===== src/rtl/mem_bus_ctrl_if.sv =====
// Request/memory/I/O signal bundle between the load/store datapath and mem_bus_ctrl.
// slave = the controller, master = the requester/memory/port side.
interface mem_bus_ctrl_if;
  logic        iReq;
  logic        iWE;
  logic [31:0] iAddr;
  logic [31:0] iData;
  logic [31:0] oData;
  logic        oAck;
  logic        oFault;
  logic        oMemRead;
  logic        oMemWrite;
  logic [31:0] oMemAddr;
  logic [31:0] oMemData;
  logic [31:0] iMemData;
  logic [31:0] oOutPort;
  logic [31:0] iInPort;

  modport slave (
    input  iReq, iWE, iAddr, iData, iMemData, iInPort,
    output oData, oAck, oFault, oMemRead, oMemWrite, oMemAddr, oMemData, oOutPort
  );

  modport master (
    output iReq, iWE, iAddr, iData, iMemData, iInPort,
    input  oData, oAck, oFault, oMemRead, oMemWrite, oMemAddr, oMemData, oOutPort
  );
endinterface


===== src/rtl/mem_bus_ctrl.sv =====
// Single-outstanding word access controller: decodes to memory, I/O ports or fault,
// sequences the synchronous memory read plus optional wait states, acks for one cycle.
//
// state   | meaning
// IDLE    | waiting for iReq; request latched and decoded here
// MEM_WR  | one cycle memory write strobe
// MEM_RD  | address presented to memory, read strobe high
// RD_WAIT | read strobe held while wait counter runs down, data captured at zero
// ACK     | one-cycle completion pulse, iReq ignored
module mem_bus_ctrl #(
  parameter int          MEM_WORDS   = 1024,
  parameter logic [31:0] IO_BASE     = 32'hFFFF_FF00,
  parameter int          WAIT_STATES = 0
) (
  input logic           iClk,
  input logic           nRst,
  mem_bus_ctrl_if.slave bus
);

  typedef enum logic [2:0] {IDLE, MEM_WR, MEM_RD, RD_WAIT, ACK} state_t;

  localparam logic [29:0] MEM_LIMIT = 30'(MEM_WORDS);
  localparam logic [3:0]  WAIT_LOAD = 4'(WAIT_STATES);

  state_t      state_q, state_d;
  logic [31:0] addr_q, addr_d;
  logic [31:0] wdata_q, wdata_d;
  logic [31:0] data_q, data_d;
  logic [31:0] outport_q, outport_d;
  logic        fault_q, fault_d;
  logic [3:0]  cnt_q, cnt_d;

  logic        io_hit;
  logic [7:0]  io_off;

  // I/O window is assumed 256-byte aligned
  assign io_hit = (bus.iAddr[31:8] == IO_BASE[31:8]);
  assign io_off = bus.iAddr[7:0];

  always_ff @(posedge iClk or negedge nRst) begin
    if (!nRst) begin
      state_q   <= IDLE;
      addr_q    <= '0;
      wdata_q   <= '0;
      data_q    <= '0;
      outport_q <= '0;
      fault_q   <= 1'b0;
      cnt_q     <= '0;
    end else begin
      state_q   <= state_d;
      addr_q    <= addr_d;
      wdata_q   <= wdata_d;
      data_q    <= data_d;
      outport_q <= outport_d;
      fault_q   <= fault_d;
      cnt_q     <= cnt_d;
    end
  end

  always_comb begin
    state_d   = state_q;
    addr_d    = addr_q;
    wdata_d   = wdata_q;
    data_d    = data_q;
    outport_d = outport_q;
    fault_d   = fault_q;
    cnt_d     = cnt_q;
    case (state_q)
      IDLE: begin
        if (bus.iReq) begin
          addr_d  = bus.iAddr;
          wdata_d = bus.iData;
          fault_d = 1'b0;
          if (bus.iAddr[1:0] != 2'b00) begin
            fault_d = 1'b1;
            state_d = ACK;
          end else if (io_hit) begin
            state_d = ACK;
            if (io_off == 8'h00) begin
              if (bus.iWE) outport_d = bus.iData;
              else         data_d    = outport_q;
            end else if (io_off == 8'h04) begin
              if (!bus.iWE) data_d = bus.iInPort;
            end else begin
              fault_d = 1'b1;
            end
          end else if (bus.iAddr[31:2] >= MEM_LIMIT) begin
            fault_d = 1'b1;
            state_d = ACK;
          end else begin
            state_d = bus.iWE ? MEM_WR : MEM_RD;
          end
        end
      end
      MEM_WR:  state_d = ACK;
      MEM_RD: begin
        cnt_d   = WAIT_LOAD;
        state_d = RD_WAIT;
      end
      RD_WAIT: begin
        if (cnt_q != 4'd0) begin
          cnt_d = cnt_q - 4'd1;
        end else begin
          data_d  = bus.iMemData;
          state_d = ACK;
        end
      end
      ACK:     state_d = IDLE;
      default: state_d = IDLE;
    endcase
  end

  assign bus.oAck      = (state_q == ACK);
  assign bus.oMemWrite = (state_q == MEM_WR);
  assign bus.oMemRead  = (state_q == MEM_RD) || (state_q == RD_WAIT);
  assign bus.oMemAddr  = addr_q;
  assign bus.oMemData  = wdata_q;
  assign bus.oData     = data_q;
  assign bus.oFault    = fault_q;
  assign bus.oOutPort  = outport_q;

endmodule


===== src/flat_wrapper.sv =====
// flat-port wrapper written by rule: the top's interface ports become plain ports
module mem_bus_ctrl_flat 
#(
  parameter int          MEM_WORDS   = 1024,
  parameter logic [31:0] IO_BASE     = 32'hFFFF_FF00,
  parameter int          WAIT_STATES = 0
)
  (iClk, nRst, bus_iReq, bus_iWE, bus_iAddr, bus_iData, bus_iMemData, bus_iInPort, bus_oData, bus_oAck, bus_oFault, bus_oMemRead, bus_oMemWrite, bus_oMemAddr, bus_oMemData, bus_oOutPort);
  mem_bus_ctrl_if bus_i ();
  input logic iClk;
  input logic nRst;
  input wire logic [$bits(bus_i.iReq)-1:0] bus_iReq;
  input wire logic [$bits(bus_i.iWE)-1:0] bus_iWE;
  input wire logic [$bits(bus_i.iAddr)-1:0] bus_iAddr;
  input wire logic [$bits(bus_i.iData)-1:0] bus_iData;
  input wire logic [$bits(bus_i.iMemData)-1:0] bus_iMemData;
  input wire logic [$bits(bus_i.iInPort)-1:0] bus_iInPort;
  output wire logic [$bits(bus_i.oData)-1:0] bus_oData;
  output wire logic [$bits(bus_i.oAck)-1:0] bus_oAck;
  output wire logic [$bits(bus_i.oFault)-1:0] bus_oFault;
  output wire logic [$bits(bus_i.oMemRead)-1:0] bus_oMemRead;
  output wire logic [$bits(bus_i.oMemWrite)-1:0] bus_oMemWrite;
  output wire logic [$bits(bus_i.oMemAddr)-1:0] bus_oMemAddr;
  output wire logic [$bits(bus_i.oMemData)-1:0] bus_oMemData;
  output wire logic [$bits(bus_i.oOutPort)-1:0] bus_oOutPort;
  assign bus_i.iReq = bus_iReq;
  assign bus_i.iWE = bus_iWE;
  assign bus_i.iAddr = bus_iAddr;
  assign bus_i.iData = bus_iData;
  assign bus_i.iMemData = bus_iMemData;
  assign bus_i.iInPort = bus_iInPort;
  assign bus_oData = bus_i.oData;
  assign bus_oAck = bus_i.oAck;
  assign bus_oFault = bus_i.oFault;
  assign bus_oMemRead = bus_i.oMemRead;
  assign bus_oMemWrite = bus_i.oMemWrite;
  assign bus_oMemAddr = bus_i.oMemAddr;
  assign bus_oMemData = bus_i.oMemData;
  assign bus_oOutPort = bus_i.oOutPort;
  mem_bus_ctrl #(.MEM_WORDS(MEM_WORDS), .IO_BASE(IO_BASE), .WAIT_STATES(WAIT_STATES)) u_core (.iClk(iClk), .nRst(nRst), .bus(bus_i));
endmodule

===== config.mk =====
export PLATFORM = asap7
export DESIGN_NAME = mem_bus_ctrl_flat
export DESIGN_NICKNAME = d
export VERILOG_FILES = /design/src/rtl/mem_bus_ctrl_if.sv /design/src/rtl/mem_bus_ctrl.sv /design/src/flat_wrapper.sv
export SDC_FILE = /design/constraint.sdc
export NUM_CORES = 1
export LEC_CHECK = 0
export ABC_AREA = 1
export BUFFER_PORTS_ARGS = -buffer_cell BUFx2_ASAP7_75t_R
export CAP_MARGIN = 20
export CORE_AREA = 2.5 2.5 18.4 17
export CORNER = WC
export DETAILED_ROUTE_END_ITERATION = 8
export DIE_AREA = 0 0 20.9 19.5
export GPL_TIMING_DRIVEN = 1
export HOLD_SLACK_MARGIN = 6.0
export PLACE_DENSITY = 0.93
export SYNTH_ARGS = -nofsm -noshare
export SYNTH_HDL_FRONTEND = slang
export SYNTH_SLANG_ARGS = --single-unit
export TNS_END_PERCENT = 100

===== constraint.sdc =====
# times in ps, capacitances in fF
create_clock -name iClk -period 1025 [get_ports iClk]
set_input_delay 51.25 -clock iClk [delete_from_list [all_inputs] [get_ports iClk]]
set_output_delay 51.25 -clock iClk [all_outputs]
set_load 0.5 [all_outputs]

* Word level (Yosys, flattened, before mapping)
Index checks and enable logic that the tools add are counted.
** Word-level totals
- Output and inout bits :: 132
- Logic and storage cells :: 59
- Flip-flop bits (word level) :: 136
- Input port bits :: 132
** Cells by class
- Muxes and demuxes :: 23
- Add/sub/neg operators :: 1
- Eq/ne operators :: 14
- Bitwise operators :: 1
- $lt $le $gt $ge :: 1
- Reductions and logical operators :: 12
** Operators with widths (count)
- 32-bit 2-to-1 mux :: 8
- 32-bit one-hot mux with 2 select lines :: 1
- 30-bit by 11-bit >= comparator with 1-bit output, second input constant :: 1
- 24-bit == test, second input constant :: 1
- 3-bit 2-to-1 mux :: 5
- 3-bit one-hot mux with 4 select lines :: 1
- 8-bit by 3-bit == test with 1-bit output, second input constant :: 1
- 8-bit zero test :: 1
- 4-bit one-hot mux with 2 select lines :: 1
- 8-bit AND reduction :: 1
- 3-bit by 2-bit == test with 1-bit output, second input constant :: 2
- 2-bit != test, second input constant :: 3
- 3-bit != test, second input constant :: 2
- 2-bit AND reduction :: 3
- 6-bit AND reduction :: 1
- 2-bit nonzero test :: 3
- 1-bit 2-to-1 mux :: 5
- 4-bit 2-to-1 mux :: 1
- 2-bit by 1-bit != test with 1-bit output, second input constant :: 2
- 4-bit nonzero test :: 1
- 4-bit by 1-bit subtractor with 4-bit output, second input constant :: 1
- 3-bit by 1-bit == test with 1-bit output, second input constant :: 1
- 3-bit == test, second input constant :: 1
- 3-bit zero test :: 1
- 4 further kinds :: 4

* Longest topological paths before layout
Gate-level depths: netlist (run 1).
- Word-level depth :: 7
- Mapped depth :: 10
- Mapped depth without buffers :: 8

* Worst setup path after synthesis (run 1)
Ideal clock, no wire load.
- Path kind :: flip-flop to flip-flop
- From :: register u_core.state_q[1]
- To :: register u_core.data_q[0], in the netlist u_core.bus.oData[0]
- Stages on the path, launching flop included :: 9
- Setup time :: 37.0 ps
- Path slack :: 593.5 ps
- Period minus slack after synthesis :: 431.5 ps
- Buffers on the path :: 1
- Data required time :: 988.0 ps
- Arrival time :: 394.5 ps
- Cells stage by stage :: DFFASRHQNx1 -> NAND3x2 -> NOR2x1 -> AOI21x1 -> INVx2 -> NOR2x1 -> NAND2x2 -> BUFx6f -> OAI21x1
** Between the ends
- Word-level cells in the longest chain between the ends :: 3
- Elaborated cells on any way between the ends :: 12
- Classes of those cells :: 8 x eq/ne; 1 x mux; 3 x reduce/logical
** Ends and longest elaborated chain
- from (decl) :: RTL line mem_bus_ctrl.sv:25 : state_t state_q, state_d;
- from (signal assigned) :: RTL line mem_bus_ctrl.sv:50 : state_q <= state_d;
- 3-bit by 2-bit == test with 1-bit output or 3-bit zero test (tied branches) :: RTL line mem_bus_ctrl.sv:68 : case (state_q)
- 2-bit != test (no line) (tied with other cells)
- 8-bit AND reduction (no line)
- to (signal assigned) :: RTL line mem_bus_ctrl.sv:53 : data_q <= data_d;
- to (decl) :: RTL line mem_bus_ctrl.sv:28 : logic [31:0] data_q, data_d;
Parallel ways exist; a longest one is shown, timed or not.
A chain may end at the register's enable or synchronous reset.

* Final worst setup path (run 1)
- From :: register u_core.state_q[0]
- To :: register u_core.data_q[23], in the netlist u_core.bus.oData[23]
Same word-level chain as after synthesis.

==> summary.txt, run 1 <==
Outcome
  – Outcome: complete, no violations

Route
  – Drt wl/cell: ~2.4 µm
  – Antenna-violating nets left: 0
  – Via/cell ratio: roughly 6.7
  – Initial drt markers: 322
  – Via Count: 10,869
  – Number of detailed-route iterations in the first pass: 4
  – Final wirelength: between 3000 and 4000 µm
  – Residual DRC: 0

Synthesis
  – Avg Synthesized Cell Area: 0.137 µm²
  – Seq/Total Area, Yosys: 41.9%
  – Complex-gate fraction of the synthesized area: between 20% and 30%
  – Dominant synthesized flop cell: DFFASRHQNx1
  – Top cell type's share of synthesized area: 41.9%
  – YS warnings: 1
  – Synth cell types: 27
  – Mapped Cells: 896
  – Adder-cell share of the synthesized area: 0%
  – Top cells by area, synth: DFFASRHQNx1 (42%), OAI21x1 (13%), NAND3x1 (8.6%), NAND2x1 (6.8%), NOR2x1 (6.5%)
  – Post-synth top cells: INVx1 (145), DFFASRHQNx1 (136), OAI21x1 (132)
  – Area leader, netlist: DFFASRHQNx1
  – Largest family of logic cells by synthesized area: simple AND/OR/NAND/NOR gates
  – Simple-Gate Fraction of Synth Area: about 27%
  – Post-Syn Area: about 120 µm²
  – Most common cell in the netlist: INVx1
  – Post-synthesis xor/xnor area fraction: 0.261%
  – Flops & latches, synth: about 140
  – Asr flop ratio synth: between 90% and 100%

Setup path
  – Worst path top cell family by delay: buffers and inverters
  – CP peak stage delay: about 130 ps
  – Critical path, cell by cell: INVx2 -> NAND2x2 -> NOR2x2 -> OAI21x1 -> BUFx2 -> OAI21x1 -> OAI21x1 -> BUFx2
  – Type of origin of the critical path: flop
  – Crit path required time: ~1100 ps
  – Max FO, Critical Path: 33
  – Crit path DAT: about 790 ps
  – Worst Setup Path Type: flop to flop
  – Slowest CP cell: OAI21x1
  – Buffer and inverter count on the worst path: 3
  – Most common cell on crit path: OAI21x1
  – Worst setup EP type: flop

Placement
  – Final Wtd Congestion: between 0.5 and 0.6
  – PortBufs: between 200 and 300
  – HPWL after DPL: between 2000 and 3000 µm

Die
  – Die area: slightly above 400 µm²
  – Total core area: 222 µm²
  – Ports: around 260
  – Row cnt: 52
  – Floorplan die width: about 21 µm
  – Starting Density: 55.3%
  – Die span in y: roughly 20 µm

Timing
  – Final Critical Period: about 700 ps
  – Fmax: between 1000 and 1500 MHz
  – Final Cycle Share: between 60% and 70%
  – Count of endpoints failing setup in the final report: 0
  – Slew @ Worst Pin: about 260 ps
  – Final hold vios: 0
  – Setup tns final: 0 ps
  – RSZ-0062 raised after global routing: false
  – Slew Limit Fails: 0
  – Final Skew: roughly 8.5 ps
  – Slew HR: 18.3%

CTS
  – Post-CTS Hold Buffers: between 200 and 250
  – Maximum root-to-sink buffer count: 2
  – CTS tree: built
  – CTS sink count: roughly 140
  – Clock root cell: BUFx4
  – H-tree Lvls: 4
  – Clock-pin slew on the worst setup and hold paths: approximately 23 ps
  – Post-CTS Setup Bufs: 0
  – Clock latency on the worst-skew pair: 124 ps
  – CTS buffer count: 17

Global route
  – Gr usage total: around 11%
  – GRT overflow: 0
  – Vias in the first global route: ~10,000
  – Largest net degree at the start of global routing: 89
  – First-pass GRT wire length: 5690 µm

Cells and area
  – Fin util: about three quarters
  – Storage element area: approximately 52 µm²
  – Ant. Diodes: 0
  – Layout cell share with drive strength beyond 1: between 30 and 40%
  – Nets: approximately 1,600
  – Post-synthesis to final-layout area growth: 37.8%
  – Fillers: approximately 920
  – Area of the multi-input gates: ~60 µm²

Power
  – Leak pwr: between 1500 and 2000 nW
  – PwrDens: approximately 2700 nW/µm²
  – Power Total: ~0.00045 W
  – VDD IR max: between 0.001 and 0.0015 V

Worst hold path
  – Worst min path class: input pin to flop

Flow run
  – Max-Cap Viols: 0
-- state kept, by name, indices dropped and copies added (netlist names) --
signal / flops
u_core.state_q: 3
u_core.bus.oMemData: 32
u_core.bus.oFault: 1
u_core.bus.oMemAddr: 32
u_core.bus.oOutPort: 32
u_core.bus.oData: 32
u_core.cnt_q: 4
-- layer usage --
layer | up-vias | GRT usage [%] | routed length [µm]
M4 | 222 | 4.48 | 596
M6 | 0 | 0 | 0
M5 | 0 | 6.50 | 367
M1 | 3933 | - | -
M2 | 5674 | 21.8 | 1070
M7 | - | 0 | 0
M3 | 1040 | 21.6 | 1800
-- final timing paths --
| kind | endpoint | cells past startpoint | startpoint | slack, ps |
|---|---|---|---|---|
| max | u_core.bus.oData[23] | 8 | u_core.state_q[0] | 326 |
| max reg2reg | u_core.bus.oData[23] | 8 | u_core.state_q[0] | 326 |
| min reg2reg | u_core.cnt_q[3] | 1 | u_core.cnt_q[3] | 90 |
| min in group asynchronous | u_core.bus.oMemAddr[2] | 4 | nRst | 27 |
| max in group asynchronous | u_core.bus.oMemData[16] | 4 | nRst | 925 |
| min | u_core.bus.oData[26] | 6 | bus_iInPort[26] | 10 |
-- cell families (layout without fill, tap and decap cells) --
| kind of cell | count (synthesis) | count (layout) |
|---|---|---|
| and+or+nand+nor | 311 | 311 |
| AOI/OAI and AO/OA | 239 | 239 |
| buffers and inverters | 207 | 696 |
| DFF | 136 | 136 |
| xor gates and xnor gates | 2 | 2 |
| other | 1 | 136 |
-- cells in the final DEF, fill, tap and decap left out, types with 2 or more instances in the layout --
cell type	instances
NOR3x1	3
AO21x1	66
AND4x1	2
NAND2x2	2
NOR2x2	3
OAI21x1	132
XOR2x2	2
INVx6	2
INVx3	3
INVx5	3
NAND3x2	2
BUFx3	6
OR4x1	3
NOR2x1	91
NAND3x1	66
AOI21x1	38
BUFx10	18
INVx2	4
TIEHIx1	136
OR2x2	2
BUFx2	511
INVx1	143
AND2x2	7
DFFASRHQNx1	136
AND3x1	34
BUFx8	2
NAND2x1	96
-- stage by stage --
| stage | setup slack, ps | cell area [µm²] | hold slack, ps | std cells |
|---|---|---|---|---|
| after floorplan | 594 | 129 | 23.0 | 1031 |
| after global placement | 392 | 147 | 86.3 | 1354 |
| after detailed placement | 376 | 147 | 86.8 | 1354 |
| after CTS | 345 | 169 | 6.07 | 1621 |
| after global routing | 301 | 169 | 7.23 | 1624 |
| final | 326 | 169 | 10.4 | 1624 |
-- worst register-to-register path: stages, from the launching register on --
cell and delay (ps):
DFFASRHQNx1 119, INVx2 90, NAND2x2 58, NOR2x2 42, OAI21x1 130, BUFx2 130
OAI21x1 42, OAI21x1 19, BUFx2 34
-- report_power, final --
group          switching [W]  internal (W)  total [W]  leakage (nW)
clock              0.0000514     0.0000684   0.000120          97.2
combinational      0.0000827     0.0000824   0.000166          1320
sequential         0.0000252      0.000141   0.000166           282
total               0.000159      0.000292   0.000453          1700
-- final cells by class --
cell class | count | area share [%]
clock buffer | 23 | 2.46
multi-input combinational | 552 | 35.1
clock inverter | 8 | 0.456
timing repair buffer | 517 | 22.4
tie | 136 | 3.51
sequential | 136 | 30.4
inverter | 148 | 3.87
tap | 104 | 1.79
Power figures use the tool's default switching activity.
==> run 2, diff against run 1 <==
- CORE_AREA: 2.5 2.5 18.4 17 -> 2.5 2.5 18.6 17.2
- DIE_AREA: 0 0 20.9 19.5 -> 0 0 21.1 19.7
- PLACE_DENSITY: 0.93 -> 0.91
- clock period: 1025 -> 650 ps (I/O delays scaled with it)
==> run 2 against run 1 <==
Global-route usage increased by 0.20 points. Fmax increased by 18%. Critical path type unchanged. First-iteration DRC count decreased by 4.3%.
==> summary.txt, run 2 (same netlist as run 1, synthesis figures left out) <==
Outcome
  – Outcome: complete, no violations

Cells and area
  – Layout cell share with drive strength beyond 1: 42.2%
  – Most common cell after layout, fill and taps aside: BUFx2
  – Storage element area: roughly 52 µm²
  – Most frequent cells in the layout: BUFx2 (624), INVx1 (143), DFFASRHQNx1 (136), TIEHIx1 (136), OAI21x1 (132)
  – Nets: 1,761
  – Fillers: around 870
  – Area of the multi-input gates: approximately 60 µm²
  – Post-synthesis to final-layout area growth: 45.4%
  – Non-filler cells, final: around 1,700
  – Ant. Diodes: 0

Die
  – Die area: around 420 µm²
  – Die span in y: around 20 µm
  – Starting Density: a little over half
  – Total core area: 230 µm²
  – Floorplan die width: 21.1 µm
  – Row cnt: between 50 and 60
  – Ports: around 260

Global route
  – Gr usage total: 11.2%
  – GRT overflow: 0
  – First-pass GRT wire length: 5920 µm
  – Largest net degree at the start of global routing: 100
  – Vias in the first global route: around 10,000

Placement
  – PortBufs: 263
  – HPWL after DPL: around 2700 µm
  – Dpl cells: approximately 1,400
  – Final Wtd Congestion: roughly 0.59

Route
  – Via Count: ~12,000
  – Drt wl/cell: between 2 and 2.5 µm
  – Antenna-violating nets left: 0
  – Final wirelength: 4100 µm
  – Initial drt markers: 308
  – Residual DRC: 0
  – Number of detailed-route iterations in the first pass: 4
  – Via/cell ratio: between 6 and 7

Timing
  – Final Cycle Share: approximately nine tenths
  – WHS: 11.8 ps
  – Setup tns final: 0 ps
  – Fmax: ~1700 MHz
  – Final hold vios: 0
  – Count of endpoints failing setup in the final report: 0
  – Slew HR: about 8.3%
  – Final Critical Period: 590 ps
  – RSZ-0062 raised after global routing: false
  – Slew Limit Fails: 0
  – Slew @ Worst Pin: slightly below 300 ps
  – Final Skew: 7.47 ps

Setup path
  – Slowest CP cell: DFFASRHQNx1
  – Critical path, cell by cell: NAND3x2 -> NOR2x1 -> BUFx6f -> BUFx3 -> NOR2x1 -> AO21x1 -> BUFx2
  – Crit path required time: about 760 ps
  – Most common cell on crit path: NOR2x1
  – R2r startpoint: u_core.state_q[1]
  – R2R cell count: 7
  – Type of origin of the critical path: flop
  – Max FO, Critical Path: between 90 and 100
  – R2R Path End: u_core.bus.oMemAddr[8]
  – Worst path top cell family by delay: buffers and inverters
  – Flop-to-flop setup slack: 60 ps
  – CP peak stage delay: about 130 ps
  – Worst setup EP type: flop
  – Crit path DAT: approximately 700 ps
  – Worst Setup Path Type: flop to flop
  – Buffer and inverter count on the worst path: 3

Power
  – VDD IR max: 0.00219 V
  – PwrDens: 4330 nW/µm²
  – Power Total: about 0.00078 W
  – Leak pwr: roughly 1900 nW

Worst hold path
  – Hold Path Depth: 5
  – Worst min path class: input pin to flop
  – Critical hold path startpoint: bus_iData[28]
  – WHS Endpoint: u_core.bus.oOutPort[28]

CTS
  – Post-CTS Setup Bufs: 0
  – Maximum root-to-sink buffer count: 2
  – Clock-pin slew on the worst setup and hold paths: 23 ps
  – CTS tree: built
  – Clock latency on the worst-skew pair: around 120 ps
  – H-tree Lvls: 4
  – Post-CTS Hold Buffers: approximately 280
  – CTS sink count: 136
  – Clock root cell: BUFx4
  – CTS buffer count: 17

Flow run
  – Max-Cap Viols: 0
## run 2: tightest hold or removal path, stage by stage
cell and delay, ps:
BUFx2 24, BUFx2 27, BUFx2 30, NAND3x1 24, NAND2x1 17
## run 2: cell type report
class,instances,area share (%)
Clock inverter,9,0.424
Multi-Input combinational cell,552,33.2
Inverter,148,3.67
Tap cell,106,1.73
Timing Repair Buffer,638,26.4
Sequential cell,136,28.8
Tie cell,136,3.33
Clock buffer,23,2.41
## run 2: metal layers
layer	share of wire [%]	wire length (µm)	GRT usage (%)	up-vias
M1	-	-	-	4176
M2	28	1150	21.6	6120
M3	49	2030	22.8	1087
M4	14	581	4.51	227
M5	8.4	346	6.14	2
M6	0	0	0	0
M7	0	0	0	-
## run 2: worst max-delay path by stage
stage,startpoint,endpoint,slack (ps),cells past startpoint
finish,u_core.state_q[1],u_core.bus.oMemAddr[8],60,7
global route,u_core.state_q[1],u_core.bus.oMemAddr[8],41,7
CTS,u_core.state_q[1],u_core.bus.oMemAddr[16],79,7
detailed placement,u_core.state_q[1],u_core.bus.oMemAddr[16],112,6
global placement,u_core.state_q[1],u_core.bus.oMemAddr[5],124,5
floorplan,u_core.state_q[1],u_core.bus.oData[0],219,8
## run 2: power by group
group	internal [W]	total (W)	leakage, nW	switching (W)
clock	0.000111	0.000192	99.5	0.0000808
combinational	0.000170	0.000319	1480	0.000148
sequential	0.000222	0.000264	282	0.0000417
## run 2: stage by stage
step | worst slack (ps) | util (%) | area (µm²)
CTS | 78.6 | 75.6 | 173
detailed placement | 112 | 64.4 | 148
global placement | 124 | 64.4 | 148
global route | 41.4 | 77.9 | 179
finish | 59.7 | 77.9 | 179
floorplan | 219 | - | 129
==> run 3, diff against run 2 <==
- ABC_AREA: 1 -> not set
- CORE_AREA: 2.5 2.5 18.6 17.2 -> 2.5 2.5 17.7 16.4
- DIE_AREA: 0 0 21.1 19.7 -> 0 0 20.2 18.9
- PLACE_DENSITY: 0.91 -> 0.92
==> run 3 against run 2 <==
Critical path depth is 1 lower. Clock power barely moved. Sequential power is 5% higher. Synthesized cell count shrank 13%. Global-route usage down 0.19 points. Clock skew down 0.22 ps. Die area shrank 8.2%. Critical path type unchanged. Critical endpoint unchanged. Largest power group unchanged.
==> summary.txt, run 3 <==
Synthesis
  – Top cells by area, synth: DFFASRHQNx1 (48%), AO21x1 (8.7%), INVx1 (5.4%), NOR2x1 (5.3%), AOI21x1 (3.8%)
  – Synth cell types: 34
  – Post-Syn Area: around 110 µm²
  – Flops & latches, synth: approximately 140
  – Mapped Cells: between 700 and 800
  – Seq/Total Area, Yosys: roughly 48%
  – Most common cell in the netlist: DFFASRHQNx1
  – Asr flop ratio synth: 100%
  – YS warnings: 1
  – Avg Synthesized Cell Area: ~0.14 µm²
  – Dominant synthesized flop cell: DFFASRHQNx1
  – Post-synth top cells: DFFASRHQNx1 (136), INVx1 (134), AO21x1 (108)
  – Area leader, netlist: DFFASRHQNx1
  – Top cell type's share of synthesized area: about 48%

Cells and area
  – Layout cell share with drive strength beyond 1: about two fifths
  – Area of the multi-input gates: 44.4 µm²
  – Fillers: roughly 860
  – Storage element area: ~52 µm²
  – Nets: between 1,500 and 2,000
  – Post-synthesis to final-layout area growth: 42.0%
  – Most common cell after layout, fill and taps aside: BUFx2
  – Ant. Diodes: 0
  – Most frequent cells in the layout: BUFx2 (503), DFFASRHQNx1 (136), TIEHIx1 (136)

Global route
  – Vias in the first global route: between 9,000 and 10,000
  – First-pass GRT wire length: roughly 5300 µm
  – Largest net degree at the start of global routing: 95
  – Gr usage total: 11.1%
  – GRT overflow: 0

Timing
  – Final Cycle Share: 82.3%
  – WHS: about 11 ps
  – Final Skew: between 7 and 8 ps
  – Fmax: between 1500 and 2000 MHz
  – Slew HR: between 10% and 20%
  – Slew @ Worst Pin: 277 ps
  – Count of endpoints failing setup in the final report: 0
  – Final Critical Period: approximately 530 ps
  – Slew Limit Fails: 0
  – RSZ-0062 raised after global routing: false
  – Setup tns final: 0 ps
  – Final hold vios: 0
  – Final worst slack: 115 ps

Setup path
  – Worst setup EP type: flop
  – Flop-to-flop setup slack: roughly 120 ps
  – Worst Setup Path Type: flop to flop
  – Crit path DAT: about 650 ps
  – R2R cell count: 6
  – Crit path required time: about 760 ps
  – R2R Path End: u_core.bus.oMemAddr[8]
  – Type of origin of the critical path: flop
  – R2r startpoint: u_core.state_q[0]
  – Max FO, Critical Path: 52

Power
  – Net Sw Frac: between 30 and 40%
  – PwrDens: roughly 5000 nW/µm²
  – Clock power share: between 20 and 30%
  – Flop pwr share: 35.9%
  – Net Sw Power: about 0.00026 W
  – Leak pwr: 1610 nW
  – P_int: ~0.0005 W
  – VDD IR max: approximately 0.0022 V
  – Comb power frac: between 30% and 40%

Route
  – Residual DRC: 0
  – Drt wl/cell: ~2.4 µm
  – Number of detailed-route iterations in the first pass: 5
  – Initial drt markers: around 330
  – Via Count: between 10,000 and 15,000
  – Antenna-violating nets left: 0
  – Via/cell ratio: approximately 6.8
  – Final wirelength: approximately 3600 µm

CTS
  – CTS buffer count: 17
  – Maximum root-to-sink buffer count: 2
  – CTS tree: built
  – Clock root cell: BUFx4
  – H-tree Lvls: 4
  – Clock-pin slew on the worst setup and hold paths: 22 ps
  – CTS sink count: ~140
  – Clock latency on the worst-skew pair: about 120 ps

Placement
  – HPWL after DPL: 2470 µm
  – Final Wtd Congestion: 0.580
  – Pre-CTS setup slack: between 100 and 150 ps
  – PortBufs: between 200 and 300

Die
  – Ports: 264
  – Total core area: approximately 200 µm²
  – Die area: 382 µm²
  – Row cnt: 50
  – Floorplan die width: around 20 µm
  – Die span in y: ~19 µm
  – Starting Density: ~53%

Outcome
  – Outcome: complete, no violations

Worst hold path
  – Critical hold path startpoint: bus_iReq
  – Worst min path class: input pin to flop
  – WHS Endpoint: u_core.state_q[1]
  – Hold Path Depth: 4

Flow run
  – Max-Cap Viols: 0
[run 3: cell count changes in the layout (fill, tap and decap cells not counted), moves of 9 or more]
cell	change
AO21x2	+25
OAI21x1	-99
BUFx2	-121
INVx1	-9
AND3x1	-26
NAND2x1	-58
AO21x1	+42
AND4x1	+37
AND5x1	+32
OR3x1	+34
NOR2x1	-25
NAND3x1	-64
[run 3: power groups by stage]
stage               registers, W  clock network [W]  logic [W]
floorplan               0.000270                  0   0.000144
global placement        0.000275                  0   0.000225
detailed placement      0.000276                  0   0.000230
CTS                     0.000274           0.000195   0.000291
global route            0.000280           0.000201   0.000315
finish                  0.000278           0.000194   0.000301
[run 3: worst max-delay path: stages (launching register included)]
cell and delay, ps:
DFFASRHQNx1 136, AND3x1 72, AND2x2 45, BUFx3 111, NOR2x1 56, AO21x1 45
BUFx2 32
[run 3: cell type report]
| type | instances | area share, % |
|---|---|---|
| Sequential cell | 136 | 33.6 |
| Clock inverter | 8 | 0.465 |
| Tap cell | 100 | 1.90 |
| Tie cell | 136 | 3.87 |
| Multi-Input combinational cell | 448 | 28.9 |
| Timing Repair Buffer | 510 | 24.5 |
| Inverter | 136 | 3.89 |
| Clock buffer | 24 | 2.92 |
[run 3: what timing repair did]
action | CTS | global route
endpoints found under the hold margin | 225 | 0
setup buffers | 0 | 0
hold buffers | 234 | 0
[run 3: kinds of logic after synthesis]
kind of cell / after synthesis / synth area share, %
compound gates: 208 / 19.4
simple gates: 240 / 21.6
buf+inv: 198 / 11.3
flops: 136 / 47.7
other cells: 1 / 0.0404
[run 3: metrics by stage]
step,power [W],instance area (µm²),instances,utilization (%)
finish,0.000773,154,1498,75.2
global route,0.000796,154,1498,75.2
CTS,0.000760,154,1498,75.2
detailed placement,0.000506,131,1232,64.3
global placement,0.000500,131,1232,64.3
floorplan,0.000415,114,918,-
[run 3: how the worst max path moves through the flow]
stage                 startpoint                     end  slack (ps)  cells after the start
5_1_grt        u_core.state_q[2]    u_core.bus.oData[21]         115                      6
4_1_cts          u_core.cnt_q[0]     u_core.bus.oData[7]         138                      6
3_5_place_dp     u_core.cnt_q[0]    u_core.bus.oData[21]         141                      6
6_report       u_core.state_q[0]  u_core.bus.oMemAddr[8]         115                      6
3_3_place_gp     u_core.cnt_q[0]    u_core.bus.oData[19]         154                      6
2_1_floorplan    u_core.cnt_q[0]     u_core.bus.oData[0]         230                      6
[run 3: layer usage]
layer  wire, µm  vias up  track usage, %
M4          590      204            5.58
M5          264        8            5.09
M6            1        4               0
M3         1710     1019            21.8
M2         1070     5275            21.8
M1            -     3681               -
M7            0        -               0
